<file path="config.mk">
export PLATFORM = ihp-sg13g2
export DESIGN_NAME = sseg_mux_n
export DESIGN_NICKNAME = d
export VERILOG_FILES = /design/src/rtl/sseg_pkg.sv /design/src/rtl/sseg_hex_dec.sv /design/src/rtl/sseg_mux_n.sv
export SDC_FILE = /design/constraint.sdc
export NUM_CORES = 1
export LEC_CHECK = 0
export BUFFER_PORTS_ARGS = -buffer_cell sg13g2_buf_2
export CAP_MARGIN = 20
export CORE_UTILIZATION = 25
export DETAILED_ROUTE_END_ITERATION = 8
export PLACE_DENSITY_LB_ADDON = 0.08
export SYNTH_ARGS = -nofsm -noshare
export SYNTH_HDL_FRONTEND = slang
export SYNTH_SLANG_ARGS = --single-unit
</file>
<file path="constraint.sdc">
create_clock -name CLK -period 1.5 [get_ports CLK]
set_input_delay 0.075 -clock CLK [delete_from_list [all_inputs] [get_ports CLK]]
set_output_delay 0.075 -clock CLK [all_outputs]
set_load 0.05 [all_outputs]
</file>
<file path="src/rtl/sseg_pkg.sv">
// sseg_pkg: shared constants for the seven-segment multiplexer.
// Holds the active-low hex glyph table, the blank code and the NUM_DIGITS legal range.
package sseg_pkg;
    localparam logic [7:0] SEG_OFF = 8'hFF;
    localparam int NUM_DIGITS_MIN = 1;
    localparam int NUM_DIGITS_MAX = 8;
    // Active-low g..a codes, entry 15 first so SEG_TABLE[n] yields the glyph for nibble n.
    localparam logic [15:0][6:0] SEG_TABLE = {
        7'h0E, 7'h06, 7'h21, 7'h46, 7'h03, 7'h08, 7'h10, 7'h00,
        7'h78, 7'h02, 7'h12, 7'h19, 7'h30, 7'h24, 7'h79, 7'h40
    };
endpackage

</file>
<file path="src/rtl/sseg_hex_dec.sv">
// sseg_hex_dec: combinational hex nibble to active-low g..a segment decode.
module sseg_hex_dec
    import sseg_pkg::*;
(
    input  logic [3:0] nib_i,
    output logic [6:0] seg_o
);
    assign seg_o = SEG_TABLE[nib_i];
endmodule

</file>
<file path="src/rtl/sseg_mux_n.sv">
// sseg_mux_n: time-multiplexed N-digit seven-segment driver with shadow/active double buffering.
// Define SSEG_LZ_BLANK_EN to blank leading-zero digits (digit 0 is always shown).
module sseg_mux_n
    import sseg_pkg::*;
#(
    parameter int NUM_DIGITS = 4,
    parameter int DIV        = 50000
) (
    input  logic                    CLK,
    input  logic                    RST,
    input  logic                    load,
    input  logic [4*NUM_DIGITS-1:0] value,
    input  logic [NUM_DIGITS-1:0]   dp,
    output logic [7:0]              segments,
    output logic [NUM_DIGITS-1:0]   an,
    output logic                    frame_done,
    output logic                    pending
);
    localparam int CW = $clog2(DIV);
    localparam int IW = NUM_DIGITS > 1 ? $clog2(NUM_DIGITS) : 1;

    if (NUM_DIGITS < NUM_DIGITS_MIN || NUM_DIGITS > NUM_DIGITS_MAX) begin : g_bad_num_digits
        $error("sseg_mux_n: NUM_DIGITS out of range");
    end

    logic [CW-1:0]           cnt_q, cnt_d;
    logic [IW-1:0]           idx_q, idx_d;
    logic [4*NUM_DIGITS-1:0] sh_val_q, sh_val_d, act_val_q, act_val_d;
    logic [NUM_DIGITS-1:0]   sh_dp_q, sh_dp_d, act_dp_q, act_dp_d, an_q, an_d;
    logic [7:0]              seg_q, seg_d;
    logic                    pend_q, pend_d;
    logic                    tick, wrap, blank;
    logic [3:0]              nib;
    logic [6:0]              hex_seg;

    assign tick       = cnt_q == CW'(DIV - 1);
    assign wrap       = idx_q == IW'(NUM_DIGITS - 1);
    // Combinational so a load in this cycle coincides with the commit edge.
    assign frame_done = tick && wrap && !RST;
    assign nib        = act_val_q[{idx_q, 2'b00} +: 4];
    assign segments   = seg_q;
    assign an         = an_q;
    assign pending    = pend_q;

`ifdef SSEG_LZ_BLANK_EN
    assign blank = idx_q != '0 && (act_val_q >> {idx_q, 2'b00}) == '0;
`else
    assign blank = 1'b0;
`endif

    sseg_hex_dec u_dec (
        .nib_i (nib),
        .seg_o (hex_seg)
    );

    always_comb begin
        cnt_d     = tick ? '0 : cnt_q + 1'b1;
        idx_d     = tick ? (wrap ? '0 : idx_q + 1'b1) : idx_q;
        sh_val_d  = load ? value : sh_val_q;
        sh_dp_d   = load ? dp : sh_dp_q;
        act_val_d = frame_done && pend_q ? sh_val_q : act_val_q;
        act_dp_d  = frame_done && pend_q ? sh_dp_q : act_dp_q;
        pend_d    = load || (pend_q && !frame_done);
        an_d      = ~(NUM_DIGITS'(1) << idx_q);
        seg_d     = {~act_dp_q[idx_q], blank ? 7'h7F : hex_seg};
    end

    always_ff @(posedge CLK) begin
        if (RST) begin
            cnt_q     <= '0;
            idx_q     <= '0;
            sh_val_q  <= '0;
            sh_dp_q   <= '0;
            act_val_q <= '0;
            act_dp_q  <= '0;
            pend_q    <= 1'b0;
            an_q      <= '1;
            seg_q     <= SEG_OFF;
        end else begin
            cnt_q     <= cnt_d;
            idx_q     <= idx_d;
            sh_val_q  <= sh_val_d;
            sh_dp_q   <= sh_dp_d;
            act_val_q <= act_val_d;
            act_dp_q  <= act_dp_d;
            pend_q    <= pend_d;
            an_q      <= an_d;
            seg_q     <= seg_d;
        end
    end
endmodule
</file>
==> out/metrics.cfg, run 1 <==
[outcome]
outcome=complete, but fails checks
failed_checks=max-fanout violations

[synth]
synthesis.area_mm2=0.00594
synth_cells=306
synth_cell_types=29
ys.warnings.count=1
synth_top_area_share_pct=58.6
yosysSeqAreaShare_pct=58.6
synth-seq-cells=71
synth_area_leaders=dfrbpq_1 59%, nand2_1 6.5%, mux2_1 6.4%, a21oi_1 4.3%, nor2b_1 3.5%
synth.avg_cell_area_um2=19.4
synth_top_area_cell=dfrbpq_1

[routing]
ant_nets=0
wl_mm=9.86
drt_iter0_markers=51
post_drt_wl_per_cell_um=20.9
metal2_length_mm=5.29
drt-pass1-iter-count=4
vias_per_cell=4.90
drc=0
via_count=2313
wl_metal3_mm=4.56
wl_metal4_um=8

[sta]
max_slew_margin_pct=87.8
fin_crit_ns=1.37
fin_crit_sh_pct=91.4
clock.fmax_ghz=0.729
worst_slew_pin_slew_ns=0.306
drv_fanout=1
rsz0062_at_grt=false
setup_viol=0
final_max_slew_viol_count=0
fin_skew_ns=0.00630
hold_viol_final=0
tns_ns=0

[floorplanning]
rows=40
taps=0
die_w_um=189
design.core.area_mm2=0.0232
io_pins=37
die_h_um=189
start_util_pct=25.6
die-area_mm2=0.0358

[clock_tree]
cts.sinks=71
h-tree-depth=4
cts.path.max_buffers=2
cts_tree=done
cts_made_buffers=17
clk_latency_ns=0.30
root_buffer=buf_8
path_clk_slew_ns=0.03

[placement]
gp_congestion=0.479
dp_hpwl_mm=7.55
io_buffers=36

[global_route]
antenna_found_initial=0
grt_pass1_wl_mm=16.4
grt_overflow=0
grt_util_all_layers_pct=4.15
grt_max_degree=17
grt_pass1_vias=2649

[setup_path]
r2r_start=idx_q[0]
required_ns=1.68
cp.arrival_ns=1.55
worst_setup_path_start_kind=register
r2r_slack_ns=0.13
endpoint_kind=register
worst-path-max-fanout=8
r2r_end=segments[1]
reg2regPathDepth=5
critical_path_class=register to register

[pwr]
power_density_mw_per_mm2=626
ir_worst_vdd_mv=44.7
leakage_nw=990

[cells_and_area]
nets=488
finish.utilization_pct=34.7
layout_common_cells=71 x dfrbpq_1, 71 x tiehi, 52 x nand2_1, 39 x buf_2, 28 x a21oi_1
num_antenna_cells=0
layout-drive-gt1-share_pct=14.0
syn_to_final_growth_pct=35.5

[worst_hold_path]
holdPathStages=3
min_from=RST
min_path_type=input port to register
min_to=act_dp_q[3]

[job]
cap_violations=0

-- report_power, final --
part | internal [mW] | switching [mW]
Sequential | 2.59 | 0.0166
Clock | 1.61 | 0.654
Combinational | 0.0756 | 0.0924
-- per-layer routing --
metal,global-route usage [%],part of all wire [%]
Metal3,7.12,46
Metal5,0,0
Metal4,0,0.081
Metal2,9.76,54
-- worst max-delay path, cell delays in order, from the launching register on --
cell and delay, ns:
dfrbpq_1 0.37, mux4_1 0.41, nor2b_1 0.14, a21o_1 0.13
a221oi_1 0.16, inv_1 0.05
-- how the worst max path moves through the flow --
stage,from,endpoint,slack (ns)
floorplan,cnt_q[0],act_dp_q[2],0.26
global placement,idx_q[0],segments[1],0.11
detailed placement,idx_q[0],segments[1],0.10
CTS,cnt_q[8],frame_done,0.004
global route,cnt_q[13],frame_done,0.02
finish,idx_q[0],segments[1],0.13
-- cell usage after synthesis, drive strengths merged --
| cell | count |
|---|---|
| buf | 18 |
| and2 | 2 |
| inv | 9 |
| nor4 | 3 |
| a21o | 1 |
| a21oi | 28 |
| nand2 | 54 |
| xor2 | 10 |
| a221oi | 1 |
| nand4 | 4 |
| nor2 | 25 |
| nand3b | 2 |
| nand3 | 7 |
| o21ai | 5 |
| xnor2 | 7 |
| nor2b | 23 |
| tiehi | 1 |
| dfrbpq | 71 |
| mux4 | 5 |
| mux2 | 21 |
| nor3 | 3 |
| or2 | 2 |
| nand2b | 4 |
-- kinds of logic (layout without fill, tap and decap cells) --
kind of cell | count (synthesis) | after routing | share of synthesized area (%)
buffers and inverters | 27 | 123 | 3.88
other | 1 | 71 | 0.122
AND/OR/NAND/NOR | 129 | 129 | 18.2
AO/OA/AOI/OAI | 35 | 35 | 5.50
flip-flops | 71 | 71 | 58.6
multiplexers | 26 | 26 | 9.62
XOR/XNOR | 17 | 17 | 4.15
-- stage by stage --
stage	worst slack, ns	std cells	total power, mW	hold WS (ns)	instance area [µm²]
floorplan	0.259	376	2.70	0.181	6450
global placement	0.113	421	2.76	0.252	6820
detailed placement	0.103	421	2.76	0.254	6820
CTS	0.00440	471	5.10	0.0376	8020
global route	0.0167	472	5.21	0.0445	8050
finish	0.129	472	5.04	0.0584	8050
-- flip-flops by register name, indices dropped and copies added (netlist names) --
name	flops
segments	8
idx_q	2
cnt_q	16
act_val_q	16
an	4
pending	1
act_dp_q	4
sh_val_q	16
sh_dp_q	4
-- repair_timing --
action | 4_1_cts | 5_1_grt
pin swaps | 0 | 1
setup endpoints to repair | 1 | 1
hold buffers | 24 | 0
gates resized for setup | 1 | 4
setup buffers | 0 | 1
hold endpoints to repair | 20 | 0
-- final cells by class --
| type | count | area (µm²) |
|---|---|---|
| fillers | 1517 | 15200 |
| flip-flops and latches | 71 | 3480 |
| multi-input cells | 207 | 2240 |
| repair buffers | 88 | 967 |
| clock buffers | 17 | 749 |
| tie cells | 71 | 515 |
| clock inverters | 9 | 49.0 |
| inverters | 9 | 49.0 |
No activity file was read; power rests on OpenSTA's default activity.
==> run 2: changes to the inputs <==
==> constraint.sdc (replaced) <==
create_clock -name CLK -period 1.5 [get_ports CLK]
set_input_delay 0.075 -clock CLK [delete_from_list [all_inputs] [get_ports CLK]]
set_output_delay 0.075 -clock CLK [all_outputs]
set_load 0.1 [all_outputs]
==> run 2 against run 1 <==
Net effect: the run still ends with max-fanout violations unresolved; clock skew fell by 0.0023 ns; fmax increased by 0.93%; count of clock-buffer cells in the layout unchanged; worst setup slack better by 0.013 ns; critical path type is now register to primary output; highest routed layer unchanged.
==> out/metrics.cfg, run 2 (synthesis gave the netlist of run 1 again) <==
[outcome]
outcome=complete, but fails checks
failed_checks=max-fanout violations

[cells_and_area]
n_fill_cell=1512  ; -0.33%
nets=487  ; -0.20%
layout_common_cells=71 x dfrbpq_1, 71 x tiehi, 52 x nand2_1, 41 x buf_2, 28 x a21oi_1
layout-drive-gt1-share_pct=14.2  ; +0.24 points
syn_to_final_growth_pct=35.3
top_regs=act_val_q x16, cnt_q x16, sh_val_q x16
num_antenna_cells=0  ; unchanged
final_cells=471  ; -0.21%

[setup_path]
cp_cell_sequence=or2_1, nor4_1, buf_2, nand2_2, buf_2, nor2_2, buf_8
critical_path_class=register to primary output
crit_top_cell=buf_2
worst-path-max-fanout=4  ; -4
crit_family=simple AND/OR/NAND/NOR gates
required_ns=1.42  ; -0.26 ns
path_buf_inv=3  ; +2
endpoint_kind=primary output
worst_setup_path_start_kind=register
r2r_start=idx_q[0]
critPathMaxStageDelay_ns=0.21  ; -0.20 ns
startpoint=cnt_q[13]
cp_slowest_cell=dfrbpq_1
cp.arrival_ns=1.28  ; -0.27 ns

[floorplanning]
io_pins=37  ; unchanged
rows=40  ; unchanged
die-area_mm2=0.0358  ; unchanged
design.core.area_mm2=0.0232  ; unchanged
taps=0  ; unchanged
die_h_um=189  ; unchanged
start_util_pct=25.6  ; unchanged
die_w_um=189  ; unchanged

[clock_tree]
path_clk_slew_ns=0.03  ; about the same
cts.path.max_buffers=2  ; unchanged
cts_made_buffers=17  ; unchanged
cts.sinks=71  ; unchanged
clk_latency_ns=0.30  ; about the same
cts_setup_buffers=0  ; unchanged
cts_tree=done
root_buffer=buf_8
h-tree-depth=4  ; unchanged

[pwr]
leakage_nw=993  ; +0.24%
p_clk_share_pct=45.0  ; about the same
p_sw_uw=796  ; +4.4%
p_seq_share_pct=51.3  ; -0.4 points
power.share.switching_pct=15.7  ; +0.56 points
power_density_mw_per_mm2=631  ; +0.86%
internal-power_mw=4.28  ; about the same
p_comb_share_pct=3.7  ; +0.4 points
ir_worst_vdd_mv=5.31  ; -88%

[sta]
fin_crit_ns=1.36  ; -0.0126 ns
clock.fmax_ghz=0.736  ; +0.93%
rsz0062_at_grt=false
fin_crit_sh_pct=90.6  ; -0.84 points
setup_viol=0  ; unchanged
tns_ns=0  ; unchanged
fin_skew_ns=0.00397  ; -0.00233 ns
final_max_slew_viol_count=0  ; unchanged
hold_viol_final=0  ; unchanged
max_slew_margin_pct=88.8  ; +0.98 points
drv_fanout=1  ; unchanged
worst_slew_pin_slew_ns=0.281  ; -0.0246 ns

[routing]
post_drt_wl_per_cell_um=21.2  ; +1.4%
drc=0  ; unchanged
ant_nets=0  ; unchanged
vias_per_cell=4.95  ; +1.0%
via_count=2332  ; +0.82%
top_layer=Metal4
drt-pass1-iter-count=4  ; unchanged
metal2_length_mm=5.32  ; +0.43%
drt_iter0_markers=69  ; +35%
wl_mm=9.98  ; +1.2%
wl_metal4_um=34  ; +330%
wl_metal3_mm=4.62  ; +1.4%

[job]
cap_violations=0  ; unchanged

[worst_hold_path]
min_from=RST
min_path_type=input port to register

[global_route]
grt_util_all_layers_pct=4.16  ; +0.0082 points
grt_pass1_vias=2618  ; -1.2%
grt_pass1_wl_mm=16.4  ; -0.22%
antenna_found_initial=0  ; unchanged
grt_max_degree=17  ; unchanged
grt_overflow=0  ; unchanged

[placement]
gp_congestion=0.479  ; -0.10%
dp_hpwl_mm=7.56  ; +0.15%
io_buffers=36  ; unchanged
placed_cells=421  ; unchanged

## run 2: cell count changes in the layout (fill, tap and decap cells not counted), sizes merged
cell / delta
buf: -1
## run 2: area by class of cell
type	instances	area, µm²	area share, %
sequential	71	3480	43.3
multi-input combinational	207	2230	27.8
clock inverter	9	49.0	0.610
tie	71	515	6.41
clock buffer	17	749	9.32
inverter	9	49.0	0.610
timing repair buffer	87	963	12.0
## run 2: repair_timing
item                                    in CTS  in global routing
endpoints found under the setup margin       1                  1
pin swaps                                    0                  1
resized for setup                            2                  4
hold buffers                                24                  0
endpoints found under the hold margin       20                  0
## run 2: power by group through the flow
stage | logic, mW | clock network (mW) | registers (mW)
global route | 0.213 | 2.42 | 2.61
detailed placement | 0.154 | 0 | 2.63
global placement | 0.153 | 0 | 2.63
floorplan | 0.0646 | 0 | 2.66
CTS | 0.191 | 2.34 | 2.61
finish | 0.188 | 2.28 | 2.60
## run 2: path summary, 6_finish.rpt
kind	to	slack (ns)	cells past startpoint
max	frame_done	0.14	7
min	act_dp_q[1]	0.05	3
max reg2reg	segments[1]	0.15	5
min reg2reg	sh_dp_q[1]	0.30	2
## run 2: worst register-to-register path, stage delays in order (launching register included)
cell and delay (ns):
dfrbpq_1 0.35, mux4_1 0.41, nor2b_1 0.15, a21o_1 0.13
a221oi_1 0.15, inv_1 0.05
## run 2: layer usage
layer | GRT usage [%] | up-vias
Metal1 | - | 1327
Metal4 | 0 | 0
Metal5 | 0 | -
Metal2 | 9.79 | 999
Metal3 | 7.12 | 6
## run 2: through the flow
step                      hold WS [ns]  setup slack, ns  area (µm²)  power (mW)  utilization [%]
after floorplan                  0.181            0.106        6450        2.72                -
after global placement           0.252            0.162        6820        2.78             29.4
after detailed placement         0.256            0.145        6820        2.78             29.4
after CTS                       0.0356           0.0119        8030        5.13             34.6
after global routing            0.0391           0.0260        8040        5.24             34.6
final                           0.0521            0.142        8040        5.07             34.6
==> run 3: changes to the inputs <==
--- a/config.mk
+++ b/config.mk
@@ -7,6 +7,8 @@
 export LEC_CHECK = 0
 export BUFFER_PORTS_ARGS = -buffer_cell sg13g2_buf_2
 export CAP_MARGIN = 20
+export CELL_PAD_IN_SITES_DETAIL_PLACEMENT = 2
+export CELL_PAD_IN_SITES_GLOBAL_PLACEMENT = 2
 export CORE_UTILIZATION = 25
 export DETAILED_ROUTE_END_ITERATION = 8
 export PLACE_DENSITY_LB_ADDON = 0.08
==> run 3 against run 2 <==
Net effect: global-route usage grew 0.32 points; largest cell class unchanged; power grew 0.18%; first-iteration DRC count shrank 28%; sequential power is essentially flat; worst setup slack lost 0.014 ns; critical path depth shrank 2; count of clock-buffer cells in the layout is the same; largest power group unchanged; the run still ends with max-fanout violations unresolved; combinational power grew 3%.
==> out/metrics.cfg, run 3 (synthesis gave the netlist of run 1 again) <==
[outcome]
outcome=complete, but fails checks
failed_checks=max-fanout violations

[setup_path]
worst-path-max-fanout=8  ; +4
r2r_start=idx_q[0]
critPathMaxStageDelay_ns=0.32  ; +0.11 ns
reg2regPathDepth=5  ; unchanged
cp.arrival_ns=1.53  ; +0.25 ns
cp_slowest_cell=mux4_1
worst_setup_path_start_kind=register
required_ns=1.66  ; +0.24 ns
endpoint_kind=register
cp_cell_sequence=buf_2, mux4_1, nor2b_1, o21ai_1, nand4_1
r2r_slack_ns=0.13  ; -0.02 ns
critical_path_class=register to register
startpoint=idx_q[0]

[sta]
drv_fanout=1  ; unchanged
hold_viol_final=0  ; unchanged
fin_skew_ns=0.00288  ; -0.00109 ns
clock.fmax_ghz=0.729  ; -1.0%
fin_crit_ns=1.37  ; +0.0143 ns
max_slew_margin_pct=88.2  ; -0.61 points
fin_crit_sh_pct=91.5  ; +0.95 points
worst_slack_ns=0.127  ; -0.0143 ns
rsz0062_at_grt=true
final_max_slew_viol_count=0  ; unchanged
worst_slew_pin_slew_ns=0.297  ; +0.0154 ns
setup_viol=0  ; unchanged

[cells_and_area]
num_antenna_cells=0  ; unchanged
syn_to_final_growth_pct=36.4
top_regs=act_val_q x16, cnt_q x16, sh_val_q x16
layout-drive-gt1-share_pct=13.7  ; -0.51 points
finish.utilization_pct=34.9  ; +0.29 points
nets=490  ; +0.62%
layout_common_cells=71 x dfrbpq_1, 71 x tiehi, 53 x nand2_1, 38 x buf_2, 28 x a21oi_1

[routing]
post_drt_wl_per_cell_um=23.0  ; +8.8%
via_count=2356  ; +1.0%
drt_iter0_markers=50  ; -28%
drc=0  ; unchanged
wl_metal3_mm=4.92  ; +6.5%
drt-pass1-iter-count=4  ; unchanged
top_layer=Metal4
vias_per_cell=4.97  ; +0.39%
wl_mm=10.9  ; +9.5%
wl_metal4_um=20  ; -41%
ant_nets=0  ; unchanged
metal2_length_mm=5.98  ; +12%

[floorplanning]
design.core.area_mm2=0.0232  ; unchanged
taps=0  ; unchanged
die_w_um=189  ; unchanged
die-area_mm2=0.0358  ; unchanged
rows=40  ; unchanged
io_pins=37  ; unchanged
die_h_um=189  ; unchanged
start_util_pct=25.6  ; unchanged

[global_route]
grt_overflow=0  ; unchanged
grt_max_degree=17  ; unchanged
antenna_found_initial=0  ; unchanged
grt_util_all_layers_pct=4.48  ; +0.32 points
grt_pass1_vias=2778  ; +6.1%
grt_pass1_wl_mm=17.9  ; +9.3%

[worst_hold_path]
holdPathStages=3  ; unchanged
min_from=RST
min_path_type=input port to register

[clock_tree]
path_clk_slew_ns=0.03  ; about the same
clk_latency_ns=0.29  ; about the same
cts_tree=done
root_buffer=buf_8
cts_made_buffers=17  ; unchanged
cts.sinks=71  ; unchanged
cts.path.max_buffers=2  ; unchanged
h-tree-depth=4  ; unchanged

[placement]
dp_hpwl_mm=8.15  ; +7.8%
dpl_worst_slack_ns=0.106  ; -0.0390 ns
gp_congestion=0.472  ; -1.4%
io_buffers=36  ; unchanged

[pwr]
power_density_mw_per_mm2=627  ; -0.65%
leakage_nw=979  ; -1.4%
ir_worst_vdd_mv=7.52  ; +42%

[job]
cap_violations=0  ; unchanged

-- run 3: cell types whose count changed in the layout (fill, tap and decap cells not counted), sizes merged --
| cell | before | now |
|---|---|---|
| buf | 80 | 81 |
| dlygate4sd3 | 24 | 26 |
-- run 3: cell type report --
class | count | area [µm²]
repair buffers | 90 | 1020
clock buffers | 17 | 749
flip-flops and latches | 71 | 3480
fillers | 1577 | 15100
inverters | 9 | 49.0
tie cells | 71 | 515
multi-input cells | 207 | 2240
clock inverters | 9 | 49.0
-- run 3: critical path: cells and delay by family, from the launching register on --
family          cells  cell delay, ns
simple gates        2            0.28
compound gates      1            0.17
flops               1            0.31
mux                 1            0.32
buf+inv             1            0.16
-- run 3: routing by layer --
layer   vias to the layer above  GRT usage (%)
Metal2                     1010           11.1
Metal4                        0              0
Metal3                        4           7.22
Metal1                     1342              -
Metal5                        -              0
-- run 3: worst paths after layout --
path	to
max	segments[0]
max reg2reg	segments[0]
min	act_dp_q[1]
min reg2reg	sh_dp_q[0]
-- run 3: stage by stage --
| stage | hold WS [ns] | std cells | cell area, µm² | TNS (ns) | power, mW |
|---|---|---|---|---|---|
| detailed placement | 0.257 | 421 | 6840 | 0 | 2.78 |
| global route | 0.0926 | 474 | 8100 | -0.00608 | 5.25 |
| floorplan | 0.181 | 376 | 6450 | 0 | 2.72 |
| finish | 0.0862 | 474 | 8100 | 0 | 5.08 |
| CTS | 0.0749 | 473 | 8090 | 0 | 5.15 |
| global placement | 0.252 | 421 | 6840 | 0 | 2.78 |
-- run 3: where the power goes --
group | switching [mW] | total, mW | internal [mW]
Sequential | 0.0157 | 2.60 | 2.59
Clock | 0.671 | 2.28 | 1.61
Combinational | 0.116 | 0.194 | 0.0780
-- run 3: timing repair --
action                                  in CTS  in global routing
endpoints found under the setup margin       1                  3
pin swaps                                    0                  2
resized for setup                            3                  2
hold buffers                                26                  0
hold endpoints to repair                    20                  0
setup buffers                                0                  1
